Note: the PDK is modified. The flow below ran on ASAP7 with modified .lib files, in which the cells' delays, pin capacitances and power were randomly rescaled. The results are therefore not those of the original ASAP7. The other PDK files (.lef, .gds, wire RC) are unchanged.

## config.mk

```make
export PLATFORM = asap7
export DESIGN_NAME = uart_tx_sched
export DESIGN_NICKNAME = d
export VERILOG_FILES = /design/src/rtl/uart_tx_sched.sv
export SDC_FILE = /design/constraint.sdc
export NUM_CORES = 1
export LEC_CHECK = 0
export ABC_AREA = 1
export BUFFER_PORTS_ARGS = -buffer_cell BUFx2_ASAP7_75t_R
export CAP_MARGIN = 20
export CORE_AREA = 0.5 0.5 11.4 11.6
export CORNER = TC
export DETAILED_ROUTE_END_ITERATION = 8
export DIE_AREA = 0 0 11.9 12.1
export PLACE_DENSITY_LB_ADDON = 0.25
export SKIP_CTS_REPAIR_TIMING = 1
export SLEW_MARGIN = 40
export SYNTH_ARGS = -nofsm -noshare
export SYNTH_HDL_FRONTEND = slang
export SYNTH_SLANG_ARGS = --single-unit
export TC_NLDM_LIB_FILES = /design/modified/asap7sc7p5t_AO_RVT_TT_nldm_211120.lib /design/modified/asap7sc7p5t_INVBUF_RVT_TT_nldm_220122.lib /design/modified/asap7sc7p5t_OA_RVT_TT_nldm_211120.lib /design/modified/asap7sc7p5t_SIMPLE_RVT_TT_nldm_211120.lib /design/modified/asap7sc7p5t_SEQ_RVT_TT_nldm_220123.lib
```

## constraint.sdc

```tcl
# times in ps, capacitances in fF
create_clock -name clk -period 610 [get_ports clk]
set_input_delay 122 -clock clk [delete_from_list [all_inputs] [get_ports clk]]
set_output_delay 122 -clock clk [all_outputs]
set_load 5 [all_outputs]
```

## src/rtl/uart_tx_sched.sv

```systemverilog
// Round-robin scheduler that shares one baud-clocked UART transmitter between two byte sources.
// Optional build macro UART_TX_SCHED_CRLF_EN appends 0x0A after every successfully sent 0x0D.
module uart_tx_sched #(
  parameter int unsigned GAP_CYCLES     = 16,
  parameter int unsigned TIMEOUT_CYCLES = 2000000,
  parameter int unsigned CW             = 21
) (
  input  logic       clk,
  input  logic       reset,
  input  logic       a_valid,
  input  logic [7:0] a_data,
  output logic       a_ready,
  input  logic       b_valid,
  input  logic [7:0] b_data,
  output logic       b_ready,
  output logic [7:0] tx_data,
  output logic       tx_ena,
  input  logic       tx_sent,
  output logic       busy,
  output logic       last_grant,
  output logic       err
);

  localparam int unsigned DW = 8;
  localparam logic [CW-1:0] GAP_LAST = CW'(GAP_CYCLES - 1);
  localparam logic [CW-1:0] TO_LAST  = CW'(TIMEOUT_CYCLES - 1);
  localparam logic [CW-1:0] CNT_MAX  = {CW{1'b1}};
`ifdef UART_TX_SCHED_CRLF_EN
  localparam logic [DW-1:0] CHAR_CR = DW'(8'h0D);
  localparam logic [DW-1:0] CHAR_LF = DW'(8'h0A);
`endif

  typedef enum logic [1:0] {
    S_IDLE    = 2'd0,
    S_ASSERT  = 2'd1,
    S_RELEASE = 2'd2,
    S_GAP     = 2'd3
  } state_e;

  state_e          state_q, state_d;
  logic [CW-1:0]   cnt_q, cnt_d, cnt_inc;
  logic [DW-1:0]   tx_data_q, tx_data_d;
  logic            last_grant_q, last_grant_d;
  logic            tx_ena_q, busy_q, err_q, err_d;
  logic            sync1_q, sent_s_q, sent_q;
  logic            sent_rise;
  logic            idle_c;
`ifdef UART_TX_SCHED_CRLF_EN
  logic            timed_out_q, timed_out_d;
`endif

  // tx_sent comes from the baud domain: two-flop synchronizer plus edge detect
  always_ff @(posedge clk or posedge reset) begin
    if (reset) begin
      sync1_q  <= 1'b0;
      sent_s_q <= 1'b0;
      sent_q   <= 1'b0;
    end else begin
      sync1_q  <= tx_sent;
      sent_s_q <= sync1_q;
      sent_q   <= sent_s_q;
    end
  end

  assign sent_rise = sent_s_q & ~sent_q;

  // Grant goes to whoever was not served last when both ask at once
  assign idle_c  = (state_q == S_IDLE) & ~reset;
  assign a_ready = idle_c & a_valid & (~b_valid | last_grant_q);
  assign b_ready = idle_c & b_valid & (~a_valid | ~last_grant_q);

  always_comb begin
    state_d      = state_q;
    cnt_d        = cnt_q;
    tx_data_d    = tx_data_q;
    last_grant_d = last_grant_q;
    err_d        = 1'b0;
`ifdef UART_TX_SCHED_CRLF_EN
    timed_out_d  = timed_out_q;
`endif
    cnt_inc      = (cnt_q == CNT_MAX) ? cnt_q : cnt_q + CW'(1);

    case (state_q)
      S_IDLE: begin
        if (a_ready) begin
          tx_data_d    = a_data;
          last_grant_d = 1'b0;
          cnt_d        = '0;
          state_d      = S_ASSERT;
`ifdef UART_TX_SCHED_CRLF_EN
          timed_out_d  = 1'b0;
`endif
        end else if (b_ready) begin
          tx_data_d    = b_data;
          last_grant_d = 1'b1;
          cnt_d        = '0;
          state_d      = S_ASSERT;
`ifdef UART_TX_SCHED_CRLF_EN
          timed_out_d  = 1'b0;
`endif
        end
      end

      // ena is held as a level; sent beats a coincident timeout
      S_ASSERT: begin
        cnt_d = cnt_inc;
        if (sent_rise) begin
          state_d = S_RELEASE;
        end else if (cnt_q >= TO_LAST) begin
          err_d   = 1'b1;
          state_d = S_RELEASE;
`ifdef UART_TX_SCHED_CRLF_EN
          timed_out_d = 1'b1;
`endif
        end
      end

      S_RELEASE: begin
        if (!sent_s_q) begin
          cnt_d = '0;
`ifdef UART_TX_SCHED_CRLF_EN
          if ((tx_data_q == CHAR_CR) && !timed_out_q) begin
            tx_data_d = CHAR_LF;
            state_d   = S_ASSERT;
          end else begin
            state_d   = S_GAP;
          end
`else
          state_d = S_GAP;
`endif
        end
      end

      S_GAP: begin
        if (cnt_q >= GAP_LAST) begin
          state_d = S_IDLE;
        end else begin
          cnt_d = cnt_inc;
        end
      end

      default: state_d = S_IDLE;
    endcase
  end

  always_ff @(posedge clk or posedge reset) begin
    if (reset) begin
      state_q      <= S_IDLE;
      cnt_q        <= '0;
      tx_data_q    <= '0;
      last_grant_q <= 1'b1;
      tx_ena_q     <= 1'b0;
      busy_q       <= 1'b0;
      err_q        <= 1'b0;
    end else begin
      state_q      <= state_d;
      cnt_q        <= cnt_d;
      tx_data_q    <= tx_data_d;
      last_grant_q <= last_grant_d;
      tx_ena_q     <= (state_d == S_ASSERT);
      busy_q       <= (state_d != S_IDLE);
      err_q        <= err_d;
    end
  end

`ifdef UART_TX_SCHED_CRLF_EN
  always_ff @(posedge clk or posedge reset) begin
    if (reset) begin
      timed_out_q <= 1'b0;
    end else begin
      timed_out_q <= timed_out_d;
    end
  end
`endif

  assign tx_data    = tx_data_q;
  assign tx_ena     = tx_ena_q;
  assign busy       = busy_q;
  assign last_grant = last_grant_q;
  assign err        = err_q;

endmodule
```

## asap7_excerpts/config.mk

```make
# From asap7/config.mk (excerpt)
# The design's config.mk overrides what is set with ?=.
export DONT_USE_CELLS          = *x1p*_ASAP7* *xp*_ASAP7*
export DONT_USE_CELLS          += SDF* ICG*
export IO_PLACER_H             ?= M4
export IO_PLACER_V             ?= M5
export PLACE_DENSITY ?= 0.60
export MIN_ROUTING_LAYER       ?= M2
export MIN_CLK_ROUTING_LAYER   ?= M4
export MAX_ROUTING_LAYER       ?= M7
```

## asap7_excerpts/tech.lef

```lef
# From asap7/lef/asap7_tech_1x_201209.lef (excerpt)
LAYER M2
  TYPE ROUTING ;
  DIRECTION HORIZONTAL ;
  WIDTH 0.018 ;
  PITCH 0.045 0.036 ;
END M2
LAYER M3
  TYPE ROUTING ;
  DIRECTION VERTICAL ;
  PITCH 0.036 ;
  WIDTH 0.018 ;
END M3
LAYER M4
  TYPE ROUTING ;
  DIRECTION HORIZONTAL ;
  PITCH 0.048 ;
  WIDTH 0.024 ;
END M4
LAYER M5
  TYPE ROUTING ;
  DIRECTION VERTICAL ;
  PITCH 0.048 ;
  WIDTH 0.024 ;
END M5
LAYER M6
  TYPE ROUTING ;
  DIRECTION HORIZONTAL ;
  PITCH 0.064 ;
  WIDTH 0.032 ;
END M6
LAYER M7
  TYPE ROUTING ;
  DIRECTION VERTICAL ;
  PITCH 0.064 ;
  WIDTH 0.032 ;
  TYPE ROUTING ;
  DIRECTION VERTICAL ;
END M7
# From asap7/lef/asap7sc7p5t_28_R_1x_220121a.lef (excerpt)
SITE asap7sc7p5t
  CLASS CORE ;
  SIZE 0.054 BY 0.270 ;
END asap7sc7p5t
```

## asap7_excerpts/setRC.tcl

```tcl
# From asap7/setRC.tcl (excerpt)
# kohm/um and fF/um, for estimates until the routed wires are extracted.
set_layer_rc -layer M2 -resistance 4.62311E-02 -capacitance 1.84542E-01
set_layer_rc -layer M3 -resistance 3.63251E-02 -capacitance 1.53955E-01
set_layer_rc -layer M4 -resistance 2.03083E-02 -capacitance 1.89434E-01
set_layer_rc -layer M5 -resistance 1.93005E-02 -capacitance 1.71593E-01
set_layer_rc -layer M6 -resistance 1.18619E-02 -capacitance 1.76146E-01
set_layer_rc -layer M7 -resistance 1.25311E-02 -capacitance 1.47030E-01
set_wire_rc -signal -resistance 3.23151E-02 -capacitance 1.73323E-01
set_wire_rc -clock -resistance 5.13971E-02 -capacitance 1.44549E-01
```

## asap7_excerpts/modified/cells.lib

```liberty
/* modified .lib (not the original values) */
/* An excerpt, not the whole library; the values are the modified ones that the flow read. It holds,
   for a selection of cell families, the type with the most instances after synthesis (run 1). Some
   cells of the worst setup path after synthesis (run 1) are included. Delay tables are given for
   some arcs of that path, cut to the rows and columns near its slews and loads. The other tables
   are samples, cut to their first index points. All files have the units and conditions of the
   first. Everything else is left out. */
/* /design/modified/asap7sc7p5t_AO_RVT_TT_nldm_211120.lib (modified) */
library (asap7sc7p5t_AO_RVT_TT_nldm_211120) {
  delay_model : table_lookup;
  capacitive_load_unit (1,ff);
  leakage_power_unit : "1pW";
  time_unit : "1ps";
  voltage_unit : "1V";
  input_threshold_pct_fall : 50;
  input_threshold_pct_rise : 50;
  nom_voltage : 0.7;
  output_threshold_pct_fall : 50;
  output_threshold_pct_rise : 50;
  slew_lower_threshold_pct_fall : 10;
  slew_lower_threshold_pct_rise : 10;
  slew_upper_threshold_pct_fall : 90;
  slew_upper_threshold_pct_rise : 90;
  lu_table_template (delay_template_7x7_x1) {
    variable_1 : input_net_transition;
    variable_2 : total_output_net_capacitance;
  }
  cell (AO21x1_ASAP7_75t_R) {
    area : 0.08748;
    leakage_power () {
      value : 178.36;
    }
    pin (Y) {
      direction : output;
      function : "(A1 * A2) + (B)";
      timing () {
        related_pin : "A1";
        timing_sense : positive_unate;
        timing_type : combinational;
        cell_rise (delay_template_7x7_x1) {
          index_1 ("5, 10");
          index_2 ("0.72, 1.44, 2.88");
          values ( \
            "12.2848, 14.696, 19.0774", \
            "13.1011, 15.5111, 19.8885" \
          );
        }
      }
    }
    pin (A1) {
      direction : input;
      capacitance : 0.500422;
    }
    pin (A2) {
      direction : input;
      capacitance : 0.513018;
    }
    pin (B) {
      direction : input;
      capacitance : 0.513663;
    }
  }
}
/* /design/modified/asap7sc7p5t_INVBUF_RVT_TT_nldm_220122.lib (modified) */
library (asap7sc7p5t_INVBUF_RVT_TT_nldm_211120) {
  lu_table_template (delay_template_7x7_x1) {
    variable_1 : input_net_transition;
    variable_2 : total_output_net_capacitance;
  }
  cell (BUFx3_ASAP7_75t_R) {
    area : 0.08748;
    leakage_power () {
      value : 280.351;
    }
    pin (Y) {
      direction : output;
      function : "A";
      timing () {
        related_pin : "A";
        timing_sense : positive_unate;
        timing_type : combinational;
        cell_fall (delay_template_7x7_x1) {
          index_1 ("10, 20");
          index_2 ("5.76, 11.52, 23.04");
          values ( \
            "21.8912, 27.8966, 39.3242", \
            "25.1755, 31.0285, 42.4456" \
          );
        }
      }
    }
    pin (A) {
      direction : input;
      capacitance : 0.692549;
    }
  }
  cell (INVx1_ASAP7_75t_R) {
    area : 0.04374;
    leakage_power () {
      value : 128.92;
    }
    pin (Y) {
      direction : output;
      function : "!A";
      timing () {
        related_pin : "A";
        timing_sense : negative_unate;
        timing_type : combinational;
        cell_rise (delay_template_7x7_x1) {
          index_1 ("5, 10");
          index_2 ("11.52, 23.04, 46.08");
          values ( \
            "28.8208, 55.1494, 107.788", \
            "29.8361, 56.1289, 108.765" \
          );
        }
      }
    }
    pin (A) {
      direction : input;
      capacitance : 0.595131;
    }
  }
}
/* /design/modified/asap7sc7p5t_OA_RVT_TT_nldm_211120.lib (modified) */
library (asap7sc7p5t_OA_RVT_TT_nldm_211120) {
  lu_table_template (delay_template_7x7_x1) {
    variable_1 : input_net_transition;
    variable_2 : total_output_net_capacitance;
  }
  power_lut_template (power_template_7x7_x1) {
    variable_1 : input_transition_time;
    variable_2 : total_output_net_capacitance;
  }
  cell (OAI21x1_ASAP7_75t_R) {
    area : 0.11664;
    leakage_power () {
      value : 196.119;
    }
    pin (Y) {
      direction : output;
      function : "(!A1 * !A2) + (!B)";
      timing () {
        related_pin : "A1";
        timing_sense : negative_unate;
        timing_type : combinational;
        cell_rise (delay_template_7x7_x1) {
          index_1 ("5, 10, 20");
          index_2 ("0.72, 1.44, 2.88");
          values ( \
            "6.09564, 7.77703, 11.1139", \
            "6.99067, 8.68893, 12.0469", \
            "8.84717, 10.6336, 14.0032" \
          );
        }
      }
      internal_power () {
        related_pin : "B";
        when : "(!A1 * A2)";
        rise_power (power_template_7x7_x1) {
          index_1 ("5, 10");
          index_2 ("0.72, 1.44");
          values ( \
            "0.326415, 0.329921", \
            "0.316908, 0.323257" \
          );
        }
      }
    }
    pin (A1) {
      direction : input;
      capacitance : 1.13465;
    }
    pin (A2) {
      direction : input;
      capacitance : 0.971547;
    }
    pin (B) {
      direction : input;
      capacitance : 1.2757;
    }
  }
}
/* /design/modified/asap7sc7p5t_SIMPLE_RVT_TT_nldm_211120.lib (modified) */
library (asap7sc7p5t_SIMPLE_RVT_TT_nldm_211120) {
  lu_table_template (delay_template_7x7_x1) {
    variable_1 : input_net_transition;
    variable_2 : total_output_net_capacitance;
  }
  power_lut_template (power_template_7x7_x1) {
    variable_1 : input_transition_time;
    variable_2 : total_output_net_capacitance;
  }
  cell (AND2x2_ASAP7_75t_R) {
    area : 0.08748;
    leakage_power () {
      value : 238.16;
    }
    pin (Y) {
      direction : output;
      function : "(A * B)";
      timing () {
        related_pin : "A";
        timing_sense : positive_unate;
        timing_type : combinational;
        cell_rise (delay_template_7x7_x1) {
          index_1 ("5, 10");
          index_2 ("1.44, 2.88");
          values ( \
            "12.9503, 15.3383", \
            "13.7575, 16.1383" \
          );
        }
      }
    }
    pin (A) {
      direction : input;
      capacitance : 0.613824;
    }
    pin (B) {
      direction : input;
      capacitance : 0.668429;
    }
  }
  cell (NAND2x1_ASAP7_75t_R) {
    area : 0.08748;
    leakage_power () {
      value : 204.368;
    }
    pin (Y) {
      direction : output;
      function : "(!A) + (!B)";
      timing () {
        related_pin : "A";
        timing_sense : negative_unate;
        timing_type : combinational;
        cell_fall (delay_template_7x7_x1) {
          index_1 ("80, 160, 320");
          index_2 ("0.72, 1.44, 2.88, 5.76");
          values ( \
            "9.44542, 11.8975, 15.7558, 22.144", \
            "11.0745, 14.5507, 19.9637, 28.3874", \
            "11.4383, 16.5824, 24.3793, 36.1486" \
          );
        }
      }
      internal_power () {
        related_pin : "B";
        rise_power (power_template_7x7_x1) {
          index_1 ("5, 10, 20");
          index_2 ("0.72, 1.44");
          values ( \
            "0.197773, 0.20564", \
            "0.189992, 0.196156", \
            "0.182295, 0.186985" \
          );
        }
      }
    }
    pin (A) {
      direction : input;
      capacitance : 1.30704;
    }
    pin (B) {
      direction : input;
      capacitance : 1.30724;
    }
  }
  cell (NOR2x1_ASAP7_75t_R) {
    area : 0.08748;
    leakage_power () {
      value : 127.197;
    }
    pin (Y) {
      direction : output;
      function : "(!A * !B)";
      timing () {
        related_pin : "B";
        timing_sense : negative_unate;
        timing_type : combinational;
        cell_rise (delay_template_7x7_x1) {
          index_1 ("10, 20");
          index_2 ("5.76, 11.52");
          values ( \
            "22.2059, 39.0411", \
            "24.6725, 41.4523" \
          );
        }
      }
    }
    pin (A) {
      direction : input;
      capacitance : 1.13154;
    }
    pin (B) {
      direction : input;
      capacitance : 1.14941;
    }
  }
  cell (OR3x1_ASAP7_75t_R) {
    area : 0.08748;
    leakage_power () {
      value : 198.561;
    }
    pin (Y) {
      direction : output;
      function : "(A) + (B) + (C)";
      timing () {
        related_pin : "A";
        timing_sense : positive_unate;
        timing_type : combinational;
        cell_rise (delay_template_7x7_x1) {
          index_1 ("5, 10, 20");
          index_2 ("0.72, 1.44");
          values ( \
            "11.442, 14.0739", \
            "12.8831, 15.51", \
            "15.3556, 17.9889" \
          );
        }
      }
    }
    pin (A) {
      direction : input;
      capacitance : 0.579679;
    }
    pin (B) {
      direction : input;
      capacitance : 0.542001;
    }
    pin (C) {
      direction : input;
      capacitance : 0.542281;
    }
  }
  cell (TIEHIx1_ASAP7_75t_R) {
    area : 0.04374;
    leakage_power () {
      value : 1.87642;
    }
    pin (H) {
      direction : output;
      function : "1";
    }
  }
  cell (XOR2x2_ASAP7_75t_R) {
    area : 0.16038;
    leakage_power () {
      value : 411.587;
    }
    pin (Y) {
      direction : output;
      function : "(A * !B) + (!A * B)";
      timing () {
        related_pin : "A";
        timing_sense : positive_unate;
        timing_type : combinational;
        when : "!B";
        cell_rise (delay_template_7x7_x1) {
          index_1 ("5, 10, 20");
          index_2 ("1.44, 2.88, 5.76");
          values ( \
            "18.3659, 21.4806, 26.8188", \
            "19.3276, 22.4403, 27.7784", \
            "21.111, 24.2091, 29.5286" \
          );
        }
      }
    }
    pin (A) {
      direction : input;
      capacitance : 0.966879;
    }
    pin (B) {
      direction : input;
      capacitance : 1.02063;
    }
  }
}
/* /design/modified/asap7sc7p5t_SEQ_RVT_TT_nldm_220123.lib (modified) */
library (asap7sc7p5t_SEQ_RVT_TT_nldm_220123) {
  lu_table_template (delay_template_7x7) {
    variable_1 : input_net_transition;
    variable_2 : total_output_net_capacitance;
  }
  power_lut_template (passive_power_template_7x1) {
    variable_1 : input_transition_time;
  }
  cell (DFFASRHQNx1_ASAP7_75t_R) {
    area : 0.37908;
    leakage_power () {
      value : 499.2;
    }
    pin (QN) {
      direction : output;
      function : "IQN";
      timing () {
        related_pin : "CLK";
        timing_sense : non_unate;
        timing_type : rising_edge;
        cell_rise (delay_template_7x7) {
          index_1 ("5, 10");
          index_2 ("0.72, 1.44");
          values ( \
            "43.5931, 48.0017", \
            "45.0591, 49.4663" \
          );
        }
      }
    }
    pin (CLK) {
      direction : input;
      capacitance : 0.449012;
      internal_power () {
        when : "(!D * !RESETN * !SETN * !QN)";
        rise_power (passive_power_template_7x1) {
          index_1 ("5, 10");
          values ( \
            "0.325757, 0.322212" \
          );
        }
      }
    }
    pin (D) {
      direction : input;
      capacitance : 0.544829;
    }
    pin (RESETN) {
      direction : input;
      capacitance : 0.717596;
    }
    pin (SETN) {
      direction : input;
      capacitance : 1.04707;
    }
    ff (IQN,IQNN) {
      clear : "!SETN";
      clocked_on : "CLK";
      next_state : "!D";
      preset : "!RESETN";
    }
  }
}
```

Results with the modified .lib:
# [After elaboration in Yosys (flattened, before gate mapping)]
# Cells that the tools add are included.
# W data, S select, Z words.
[classes] n_addsub=1 order_cmp=2 n_eq_ne=8 muxes=20 n_bitwise=13 reduce_logical=5
[ops] cell="$mux W21" n=5
[ops] cell="$pmux W21 S4" n=1
[ops] cell="$add A21 B1 Y21 const B" n=1
[ops] cell="$eq A21 B21 Y1 const B" n=1
[ops] cell="$ge A21 B21 Y1 const B" n=1
[ops] cell="$ge A21 B4 Y1 const B" n=1
[ops] cell="$mux W8" n=2
[ops] cell="$mux W2" n=6
[ops] cell="$pmux W2 S4" n=1
[ops] cell="$and A1 B1 Y1" n=6
[ops] cell="$mux W1" n=5
[ops] cell="$not A1 Y1" n=5
[ops] cell="$eq A2 B1 Y1 const B" n=2
[ops] cell="$eq A2 B2 Y1 const B" n=2
[ops] cell="$ne A2 B2 Y1 const B" n=2
[ops] cell="$reduce_bool A2 Y1" n=2
[ops] cell="$ne A3 B3 Y1 const B" n=1
[ops] cell="$reduce_and A3 Y1" n=1
[ops] cell="$logic_not A2 Y1" n=1
[ops] cell="$or A1 B1 Y1" n=2
[ops] cell="$reduce_and A2 Y1" n=1
[totals] register_bits=38 input_bits=21 out_inout_bits=14 elab_cells=59

# [Longest topological paths before layout]
# Gate-level depths: netlist (run 1).
[logic_depth] depth_word=8 mapped_depth=11 ltp_nobuf=10

# [Worst setup path after synthesis (run 1)]
# OpenSTA, ideal clock, no wires.
[synth_timing] kind="in2out" startpoint="input port reset" endpoint="output port b_ready" t_arrival_ps=266.6 setup_slack_ps=221.4 stages=4 path_buffers=1 path_cell_list="INVx1 -> NAND2x1 -> BUFx3 -> NOR2x1"
[synth_via] elab_chain_cells=4
[synth_lines] item="start, declared" line_no="9" text="input logic reset,"
[synth_lines] item="$not A1 Y1" line_no="68" text="assign idle_c = (state_q == S_IDLE) & ~reset;"
[synth_lines] item="$and A1 B1 Y1" line_no="68"
[synth_lines] item="$and A1 B1 Y1 (2 in a row)" line_no="70" text="assign b_ready = idle_c & b_valid & (~a_valid | ~last_grant_q);"
[synth_lines] item="end, declared" line_no="15" text="output logic b_ready,"
# No other way between the ends.

# [Worst setup path in the final report (run 1)]
[layout_timing] startpoint="register state_q[0]" endpoint="output port b_ready"
[layout_via] elab_chain_cells=4
[layout_lines] item="start, declared" line_no="40" text="state_e state_q, state_d;"
[layout_lines] item="start signal, assigned" line_no="156" text="state_q <= state_d;"
[layout_lines] item="$logic_not A2 Y1" line_no="68"
[layout_lines] item="$and A1 B1 Y1" line_no="68"
[layout_lines] item="$and A1 B1 Y1 (2 in a row)" line_no="70"
# No other way between the ends.

# [Cells and area after synthesis (run 1), for the excerpt's cell types]
[synth_cells_by_type] lib_cell="INVx1" n=69 area_um2=3.018
[synth_cells_by_type] lib_cell="OAI21x1" n=54 area_um2=6.299
[synth_cells_by_type] lib_cell="NAND2x1" n=39 area_um2=3.412
[synth_cells_by_type] lib_cell="DFFASRHQNx1" n=38 area_um2=14.405
[synth_cells_by_type] lib_cell="NOR2x1" n=20 area_um2=1.750
[synth_cells_by_type] lib_cell="AO21x1" n=19 area_um2=1.662
[synth_cells_by_type] lib_cell="OR3x1" n=15 area_um2=1.312
[synth_cells_by_type] lib_cell="AND2x2" n=11 area_um2=0.962
[synth_cells_by_type] lib_cell="BUFx3" n=5 area_um2=0.437
[synth_cells_by_type] lib_cell="XOR2x2" n=1 area_um2=0.160
[synth_cells_by_type] lib_cell="TIEHIx1" n=1 area_um2=0.044
[synth_cells_by_type] lib_cell="types not in the excerpt (16)" n=51 area_um2=6.838
[synth_cells_by_type] lib_cell="all cells" n=323 area_um2=40.299

# [Cell delays on the worst setup path before layout (run 1)]
# OpenSTA, ideal clock, no wires.
[synth_launch] kind="in2out" port_arrival_ps=122.0
[synth_path_arcs] lib_cell="INVx1" pins="A to Y" edges="fall to rise" input_transition_ps=0.0 load_fF=28.90 cell_delay_ps=67.6 t_out_ps=189.6
[synth_path_arcs] lib_cell="NAND2x1" pins="A to Y" edges="rise to fall" input_transition_ps=147.0 load_fF=1.71 cell_delay_ps=15.1 t_out_ps=204.7
[synth_path_arcs] lib_cell="BUFx3" pins="A to Y" edges="fall to fall" input_transition_ps=18.1 load_fF=6.61 cell_delay_ps=25.4 t_out_ps=230.1
[synth_path_arcs] lib_cell="NOR2x1" pins="B to Y" edges="fall to rise" input_transition_ps=17.5 load_fF=10.02 cell_delay_ps=36.5 t_out_ps=266.6
[synth_capture] t_arrival_ps=266.6 required_time_ps=488.0 setup_slack_ps=221.4

Results with the modified .lib:
==> implementation parameters, run 1 <==
Parameter                              Value

Synth
  Synthesized-area fraction occupied by and/or/nand/nor cells ... 28.4%
  Sequential cell area fraction in the yosys report ... 35.7%
  Number of distinct library cell variants in the gate-level netlist after synthesis ... 27
  Adder-cell share of the synthesized area ... 0%
  Main combinational cell family by area after synthesis ... simple AND/OR/NAND/NOR gates
  Count of warnings emitted by yosys ... 1
  Cell types occupying the most area after synthesis ... DFFASRHQNx1 36%, OAI21x1 16%, NAND2x1 8.5%, INVx1 7.5%, NAND3x1 4.4%
  Post-synthesis sequential element count ... 38
  Share of the synthesized area in the top cell type ... 35.7%
  Gate Count Post-Synth ... 323
  Synth Area per Inst ... 0.125 sq um
  Compound-cell area share of the yosys netlist ... 24.4%
  Combined area of all synthesized cells ... 40.3 sq um
  Xor/xnor cell area share of the yosys netlist ... 0.398%
  Cell taking the most area after synthesis ... DFFASRHQNx1

Floorplan
  Die Outline Area ... 144 sq um
  Std cell rows ... 40
  Effective utilization at floorplan ... 34.4%
  Die height ... 12.1 um
  Total core area ... 117 sq um
  Top Ports ... 35
  Die W ... 11.9 um

Global routing
  Number of global-route vias before repair ... 2733
  M4 capacity usage during global routing ... 1.37%
  M2 usage in global routing ... 14.0%
  Wire length of the first global-routing pass ... 1.22 mm
  Global Route M3 Usage ... 13.7%
  Largest net degree at the start of global routing ... 39
  Total congestion overflow ... 0
  Total routing usage reported by global routing ... 6.49%
  GRT busiest layer ... M2

STA
  Relative slew slack ... 44.4%
  Setup Skew ... 4.27 ps
  Slack of the critical path ... 227 ps
  Final setup violation count ... 0
  Transition time of the tightest slew-check pin ... 178 ps
  Slew Viols, Final ... 0
  Setup TNS after final layout ... 0 ps
  Period minus WS final ... 383 ps
  Period Utilization, post-route ... 62.7%
  Fmax ... 2610 MHz
  Endpoints failing hold ... 0
  Setup repair after global routing missed its margin ... no
  Final-layout worst hold slack ... 38.1 ps

Critical path
  Worst R2R Path Depth ... 7
  WS Path Type ... reg2out
  Crit path launch type ... register
  Crit Path Max Fanout ... 13
  Data arrival at the endpoint of the critical path ... 261 ps
  Type of destination of the critical path ... output port
  Critical path data required time ... 488 ps

Outcome
  Run status ... completed

Routing
  Number of vias per cell ... 5.84
  DRC violation count after routing ... 0
  DR WL/cell ... 1.48 um
  Final ANT Viol Nets ... 0
  Routed via count ... 2743
  DR pass1 iterations ... 3
  DRC marker count from the first detailed-route iteration ... 28
  Post-detailed-routing wire length ... 697 um

Finish
  Share of cells above drive strength 1 ... 16.9%
  Cell Count, Final, Fillers Out ... 470
  Layout overhead on the synthesized area ... 14.9%
  ANT cells ... 0
  Post-route design area ... 46.3 sq um
  Number of nets in the layout ... 411

Placement
  DP Cell Count ... 463
  Total cell area at the placement stage ... 45.5 sq um
  Detailed-placement wirelength estimate ... 521 um
  Port bufs ... 34
  Final weighted congestion of routability-driven global placement ... 0.527
  DP Worst Slack ... 240 ps

CTS
  TritonCTS Sinks ... 38
  Clk slew on worst S/H paths ... 19 ps
  Root cell of the clock tree ... BUFx4
  Clock Tree Buf Depth ... 2
  Insertion delay of the later-clocked pin in the worst-skew pair ... 51 ps
  Number of buffers created by CTS ... 5
  Clock H-tree levels ... 2
  TritonCTS clock tree ... built

Worst hold path
  WHS Path Cells ... 1
  Worst Hold Class ... reg2reg

Power
  Leakage component of the power ... 0.0553 uW
  Total power divided by cell area ... 6860 mW/mm^2
  Worst ir drop on vdd ... 2.91 mV

Run
  Max cap viols ... 0
[cell type report]
type	instances	area, sq um
inverters	71	3.15
well taps	80	2.33
repair buffers	35	2.57
fillers	616	70.9
clock inverters	1	0.0729
multi-input cells	201	21.4
tie cells	38	1.66
flip-flops and latches	38	14.4
clock buffers	6	0.685
[stage by stage]
stage	util (%)	total power [uW]
6_report	39.5	318
5_1_grt	39.5	331
4_1_cts	39.5	321
3_5_place_dp	38.9	271
3_3_place_gp	38.9	270
2_1_floorplan	-	256
[flip-flops by register name (all words and copies together) (netlist names)]
register and count:
cnt_q 21, tx_data 8, state_q 2, busy 1, err 1, last_grant 1
sent_q 1, sent_s_q 1, sync1_q 1, tx_ena 1
[metal layers]
| metal | wire length, um | up-vias |
|---|---|---|
| M2 | 271 | 1503 |
| M5 | 27 | 0 |
| M7 | 0 | - |
| M1 | - | 1112 |
| M6 | 0 | 0 |
| M4 | 32 | 38 |
| M3 | 365 | 90 |
[Yosys cell counts]
cell type and number:
OAI21x1 54, BUFx3 5, BUFx6f 4, AOI21x1 4, AOI22x1 1, NOR3x1 3
OR3x1 15, INVx1 69, AND2x2 11, DFFASRHQNx1 38, NAND2x1 39, AO21x1 19
NAND2x2 3, AND4x1 1, NAND3x2 1, INVx2 1, NOR2x1 20, BUFx4 1
NAND3x1 11, BUFx2 2, NOR2x2 4, AO22x1 8, INVx3 1, AND3x1 4
XOR2x2 1, TIEHIx1 1, OA21x2 2
[power breakdown]
group,internal (uW),switching [uW],total (uW),leakage (uW)
clock network,26.4,23.9,50.2,0.00134
logic,51.0,108,159,0.0437
registers,95.2,13.4,109,0.0103
total,173,145,318,0.0553
[worst paths after layout]
kind                                      startpoint                      to  slack (ps)
max in group asynchronous                      reset  last_grant$_DFFE_PP1P_         447
worst min-delay path               sync1_q$_DFF_PP0_      sent_s_q$_DFF_PP0_          38
worst max register to register  state_q[0]$_DFF_PP0_    cnt_q[3]$_DFFE_PP0P_         252
worst max-delay path            state_q[0]$_DFF_PP0_                 b_ready         227
worst min register to register     sync1_q$_DFF_PP0_      sent_s_q$_DFF_PP0_          38
min in group asynchronous                      reset   cnt_q[19]$_DFFE_PP0P_         110
[critical path: stages (launching register included)]
cell and delay [ps]:
DFFASRHQNx1 91, AND2x2 28, NAND2x1 23, NOR2x1 31
BUFx2 34
[cells by family (layout without fill, tap and decap cells)]
| group | Yosys count | count (layout) |
|---|---|---|
| AND/OR/NAND/NOR | 112 | 112 |
| flip-flops | 38 | 38 |
| AO/OA/AOI/OAI | 88 | 88 |
| buffers and inverters | 83 | 113 |
| other | 1 | 38 |
| XOR/XNOR | 1 | 1 |
[cell usage in the layout, fill, tap and decap left out, types with 3 or more instances in the layout]
master and n:
AND3x1 4, INVx1 69, NAND2x1 39, DFFASRHQNx1 38, OAI21x1 54, AO21x1 19, BUFx2 34, AND2x2 11
NOR3x1 3, NOR2x1 20, BUFx4 5, TIEHIx1 38, OR3x1 15, AO22x1 8, NOR2x2 4, AOI21x1 4
NAND3x1 11, NAND2x2 3
(Power assumes the default switching activity.)
==> run 2: changes to the inputs <==
Clock period 610 ps to 340 ps, I/O delays scaled along.
Results with the modified .lib:
==> run 2 against run 1 <==
  * Utilization increased by 0.44 points
  * Critical endpoint unchanged
  * Critical path depth unchanged
  * Largest cell class unchanged
  * First-iteration DRC count increased by 50%
  * Clock-buffer cell count unchanged
  * Register-to-register slack got worse by 180 ps
  * Via count about the same
  * Total power increased by 85%
  * Global-route usage about the same
  * Sequential power increased by 72%
  * Sequential share of layout area decreased by 0.34 points
==> implementation parameters, run 2 (synthesis gave the netlist of run 1 again) <==
Parameter                              Value

Routing
  Number of vias per cell ... 5.76
  DRC marker count from the first detailed-route iteration ... 42
  M3 layer wire length in the routed design ... 351 um
  DRC violation count after routing ... 0
  Routed via count ... 2744
  Final ANT Viol Nets ... 0
  DR WL/cell ... 1.47 um
  Post-detailed-routing wire length ... 702 um
  DR pass1 iterations ... 2
  M4 WL post-DR ... 36 um
  Wire length on M2 ... 287 um

Critical path
  Critical path's top delay family ... simple AND/OR/NAND/NOR gates
  WS Path Type ... reg2out
  Crit path launch type ... register
  R2R Path Start ... cnt_q[5]$_DFFE_PP0P_
  Crit-path slowest cell ... DFFASRHQNx1
  Cell Chain, Critical Path ... AND2x2, NAND2x1, NOR2x1, BUFx2
  Crit-path max cell delay ... 66 ps
  Crit Path Max Fanout ... 11
  Crit path from ... state_q[1]$_DFF_PP0_
  Critical path data required time ... 272 ps
  Type of destination of the critical path ... output port
  Crit path buf inv count ... 1
  Data arrival at the endpoint of the critical path ... 236 ps

Placement
  DP Worst Slack ... 75.3 ps
  Final weighted congestion of routability-driven global placement ... 0.543
  Detailed-placement wirelength estimate ... 526 um
  Port bufs ... 34

Floorplan
  Die Outline Area ... 144 sq um
  Effective utilization at floorplan ... 34.4%
  Total core area ... 117 sq um
  Die W ... 11.9 um
  Std cell rows ... 40
  Top Ports ... 35
  Die height ... 12.1 um

STA
  Relative slew slack ... 51.0%
  Setup Skew ... 3.07 ps
  Setup TNS after final layout ... 0 ps
  Final setup violation count ... 0
  Slack of the critical path ... 36.4 ps
  Endpoints failing hold ... 0
  Slew Viols, Final ... 0
  Period minus WS final ... 304 ps
  Fmax ... 3290 MHz
  Period Utilization, post-route ... 89.3%
  Setup repair after global routing missed its margin ... no
  Transition time of the tightest slew-check pin ... 157 ps

Finish
  Leading cell types in the layout, fill and taps excluded ... 69 x INVx1, 54 x OAI21x1, 39 x NAND2x1
  Share of cells above drive strength 1 ... 18.2%
  Layout overhead on the synthesized area ... 16.2%
  Number of nets in the layout ... 416
  Most frequent standard cell in the layout excluding fill and tap cells ... INVx1
  Max FFs per register ... 21
  Register bank with the most flops ... cnt_q
  ANT cells ... 0

Power
  Worst ir drop on vdd ... 7.06 mV
  Leakage component of the power ... 0.0565 uW
  Total power divided by cell area ... 12500 mW/mm^2

CTS
  Clk slew on worst S/H paths ... 21 ps
  TritonCTS Sinks ... 38
  Number of buffers created by CTS ... 5
  Insertion delay of the later-clocked pin in the worst-skew pair ... 51 ps
  Clock H-tree levels ... 2
  TritonCTS clock tree ... built
  Root cell of the clock tree ... BUFx4
  Clock Tree Buf Depth ... 2

Outcome
  Run status ... completed

Global routing
  Wire length of the first global-routing pass ... 1.22 mm
  Largest net degree at the start of global routing ... 39
  Total congestion overflow ... 0
  Total routing usage reported by global routing ... 6.53%
  Number of global-route vias before repair ... 2731

Run
  Max cap viols ... 0

Worst hold path
  Worst Hold Class ... in2reg
  Hold path startpoint ... tx_sent
run 2: worst paths after layout:
path	endpoint	slack, ps	cells after the start
setup / recovery	b_ready	36	4
hold / removal	sync1_q$_DFF_PP0_	17	1
setup reg to reg	cnt_q[0]$_DFFE_PP0P_	77	8
hold reg to reg	sent_s_q$_DFF_PP0_	36	1
max in group asynchronous	last_grant$_DFFE_PP1P_	233	3
min in group asynchronous	state_q[1]$_DFF_PP0_	54	3
run 2: per-stage QoR:
stage / hold slack, ps / utilization [%] / cells / cell area (sq um) / total power (uW)
floorplan: 36.5 / - / 360 / 41.9 / 459
global placement: 36.9 / 39.2 / 468 / 46.0 / 495
detailed placement: 36.8 / 39.2 / 468 / 46.0 / 497
CTS: 15.2 / 39.9 / 476 / 46.8 / 591
global route: 13.0 / 39.9 / 476 / 46.8 / 610
finish: 16.8 / 39.9 / 476 / 46.8 / 587
run 2: report_power, final:
part	total (uW)	switching (uW)	leakage (uW)	internal [uW]
Sequential	187	16.7	0.0103	171
Clock	94.4	45.8	0.00153	48.6
Combinational	306	205	0.0447	100
Total	587	267	0.0565	320
run 2: area by class of cell:
type,count,area (sq um)
clock buffer,6,0.685
sequential,38,14.4
inverter,71,3.15
tap,80,2.33
multi-input combinational,201,21.4
timing repair buffer,40,3.00
clock inverter,2,0.146
tie,38,1.66
fill,635,70.4
run 2: metal layers:
metal / GRT usage (%) / part of all wire, % / vias to the layer above
M7: 0 / 0 / -
M6: 0 / 0 / 0
M5: 2.44 / 3.8 / 0
M4: 1.37 / 5.1 / 37
M3: 12.9 / 50 / 103
M2: 15.3 / 41 / 1481
M1: - / - / 1123
==> run 3: changes to the inputs <==
Settings changed: ABC_AREA 1 to 0, CORE_AREA 0.5 0.5 11.4 11.6 to 0.5 0.5 10.9 11.1, DIE_AREA 0 0 11.9 12.1 to 0 0 11.4 11.6.
Results with the modified .lib:
==> run 3 against run 2 <==
  * Clock skew rose by 2.1 ps
  * Cell count shrank 8.8%
  * Die area fell by 8.2%
  * Largest power group unchanged
  * Setup slack gained 0.33 ps
==> implementation parameters, run 3 <==
Parameter                              Value

Global routing
  Largest net degree at the start of global routing ... 25
  Number of global-route vias before repair ... 2680
  Total congestion overflow ... 0
  Total routing usage reported by global routing ... 7.42%
  Wire length of the first global-routing pass ... 1.29 mm

CTS
  TritonCTS clock tree ... built
  TritonCTS Sinks ... 38
  Root cell of the clock tree ... BUFx2
  Clock H-tree levels ... 2
  Clock Tree Buf Depth ... 2
  Insertion delay of the later-clocked pin in the worst-skew pair ... 49 ps
  Clk slew on worst S/H paths ... 32 ps
  Number of buffers created by CTS ... 5

STA
  Setup TNS after final layout ... 0 ps
  Setup Skew ... 5.16 ps
  Final setup violation count ... 0
  Slew Viols, Final ... 0
  Slack of the critical path ... 36.7 ps
  Final-layout worst hold slack ... 15.8 ps
  Period minus WS final ... 303 ps
  Relative slew slack ... 66.9%
  Transition time of the tightest slew-check pin ... 106 ps
  Endpoints failing hold ... 0
  Setup repair after global routing missed its margin ... no
  Fmax ... 3300 MHz
  Period Utilization, post-route ... 89.2%

Floorplan
  Total core area ... 109 sq um
  Die Outline Area ... 132 sq um
  Die W ... 11.4 um
  Std cell rows ... 39
  Top Ports ... 35
  Effective utilization at floorplan ... 33.8%
  Die height ... 11.6 um

Synth
  Number of distinct library cell variants in the gate-level netlist after synthesis ... 27
  Most used flip-flop cell after synthesis ... DFFASRHQNx1
  Ys async rst share ... 100%
  Share of the synthesized area in the top cell type ... 39.3%
  Synth Area per Inst ... 0.128 sq um
  Combined area of all synthesized cells ... 36.7 sq um
  Count of warnings emitted by yosys ... 1
  Post-synthesis sequential element count ... 38
  Sequential cell area fraction in the yosys report ... 39.3%
  Most frequent cells after synthesis ... 46 x INVx1, 38 x DFFASRHQNx1, 15 x AOI21x1, 15 x BUFx2
  Cell types occupying the most area after synthesis ... DFFASRHQNx1 39%, INVx1 5.5%, AOI21x1 4.8%, OR4x1 3.6%, OA211x2 3.5%
  Cell taking the most area after synthesis ... DFFASRHQNx1
  Gate Count Post-Synth ... 286
  Library cell with the highest instance count after synthesis ... INVx1

Routing
  DRC violation count after routing ... 0
  DR WL/cell ... 1.82 um
  DRC marker count from the first detailed-route iteration ... 44
  Post-detailed-routing wire length ... 788 um
  Routed via count ... 2864
  Final ANT Viol Nets ... 0
  DR pass1 iterations ... 3
  Number of vias per cell ... 6.60

Placement
  Port bufs ... 34
  Final weighted congestion of routability-driven global placement ... 0.548
  DP Cell Count ... 426
  DP Worst Slack ... 50.5 ps
  Detailed-placement wirelength estimate ... 571 um

Finish
  Share of cells above drive strength 1 ... 28.1%
  Layout fillers ... 566
  Multi-input gate area in the final layout ... 18.2 sq um
  Final core utilization ... 39.6%
  Most frequent standard cell in the layout excluding fill and tap cells ... INVx1
  Layout overhead on the synthesized area ... 17.3%
  Register bank with the most flops ... cnt_q
  ANT cells ... 0
  Leading cell types in the layout, fill and taps excluded ... 46 x INVx1, 39 x BUFx2, 38 x DFFASRHQNx1, 38 x TIEHIx1, 15 x AOI21x1
  Area of all sequential standard cells ... 14.4 sq um
  Number of nets in the layout ... 376
  Cell Count, Final, Fillers Out ... 434
  Max FFs per register ... 21

Critical path
  WS Path Type ... reg2out
  Data arrival at the endpoint of the critical path ... 235 ps
  R2R Path Start ... cnt_q[1]$_DFFE_PP0P_
  Crit-path slowest cell ... DFFASRHQNx1
  Crit path from ... state_q[0]$_DFF_PP0_
  Critical path data required time ... 272 ps
  Worst path most repeated cell ... AND2x2
  Crit-path max cell delay ... 96 ps
  Crit Path Max Fanout ... 13
  Type of destination of the critical path ... output port
  Crit path launch type ... register
  Cell Chain, Critical Path ... AND2x2, AND2x2, OA211x2, BUFx2

Run
  Max cap viols ... 0

Outcome
  Run status ... completed

Worst hold path
  Worst Hold Class ... in2reg
  Hold path startpoint ... tx_sent

Power
  Worst ir drop on vdd ... 4.92 mV
  Total power divided by cell area ... 15000 mW/mm^2
  Leakage component of the power ... 0.0509 uW
run 3: metal layers:
layer  vias to the layer above  wire, um  track usage, %
M1                        1097         -               -
M2                        1578       313            17.4
M5                           0        21            1.96
M4                          35        57            1.78
M3                         154       395            15.1
M6                           0         0               0
M7                           -         0               0
run 3: worst max-delay path, delay by kind of cell, from the launching register on:
kind	cells	cell delay, ps
flip-flops	1	96
buffers and inverters	1	24
AND/OR/NAND/NOR	2	45
AO/OA/AOI/OAI	1	20
run 3: per-stage QoR:
step	power [uW]	area (sq um)
3_3_place_gp	553	42.2
5_1_grt	665	43.0
6_report	643	43.0
3_5_place_dp	554	42.2
4_1_cts	645	43.0
2_1_floorplan	501	38.3
run 3: kinds of logic (layout without fill, tap and decap cells):
logic type	count (synthesis)	after routing	share of synthesized area [%]
AO/OA/AOI/OAI	60	60	18.4
flip-flops	38	38	39.3
other	1	38	0.119
buffers and inverters	68	101	10.9
AND/OR/NAND/NOR	119	119	31.3
run 3: power by group:
group	total (uW)	internal (uW)	leakage, uW	switching, uW
Sequential	219	183	0.0106	35.8
Combinational	331	148	0.0389	182
Clock	93.7	48.3	0.00147	45.4
run 3: area by class of cell:
class	instances	share of cell area (%)
multi-input combinational	179	42.3
sequential	38	33.5
timing repair buffer	47	8.41
tap	78	5.29
inverter	46	4.68
tie	38	3.86
clock buffer	7	1.73
clock inverter	1	0.203
run 3: path summary, 6_finish.rpt:
check | to | slack [ps] | cells past startpoint
setup / recovery | b_ready | 37 | 4
min in group asynchronous | cnt_q[16]$_DFFE_PP0P_ | 42 | 3
hold / removal | sync1_q$_DFF_PP0_ | 16 | 1
max in group asynchronous | last_grant$_DFFE_PP1P_ | 264 | 3
hold reg to reg | sent_s_q$_DFF_PP0_ | 35 | 1
setup reg to reg | cnt_q[5]$_DFFE_PP0P_ | 40 | 5
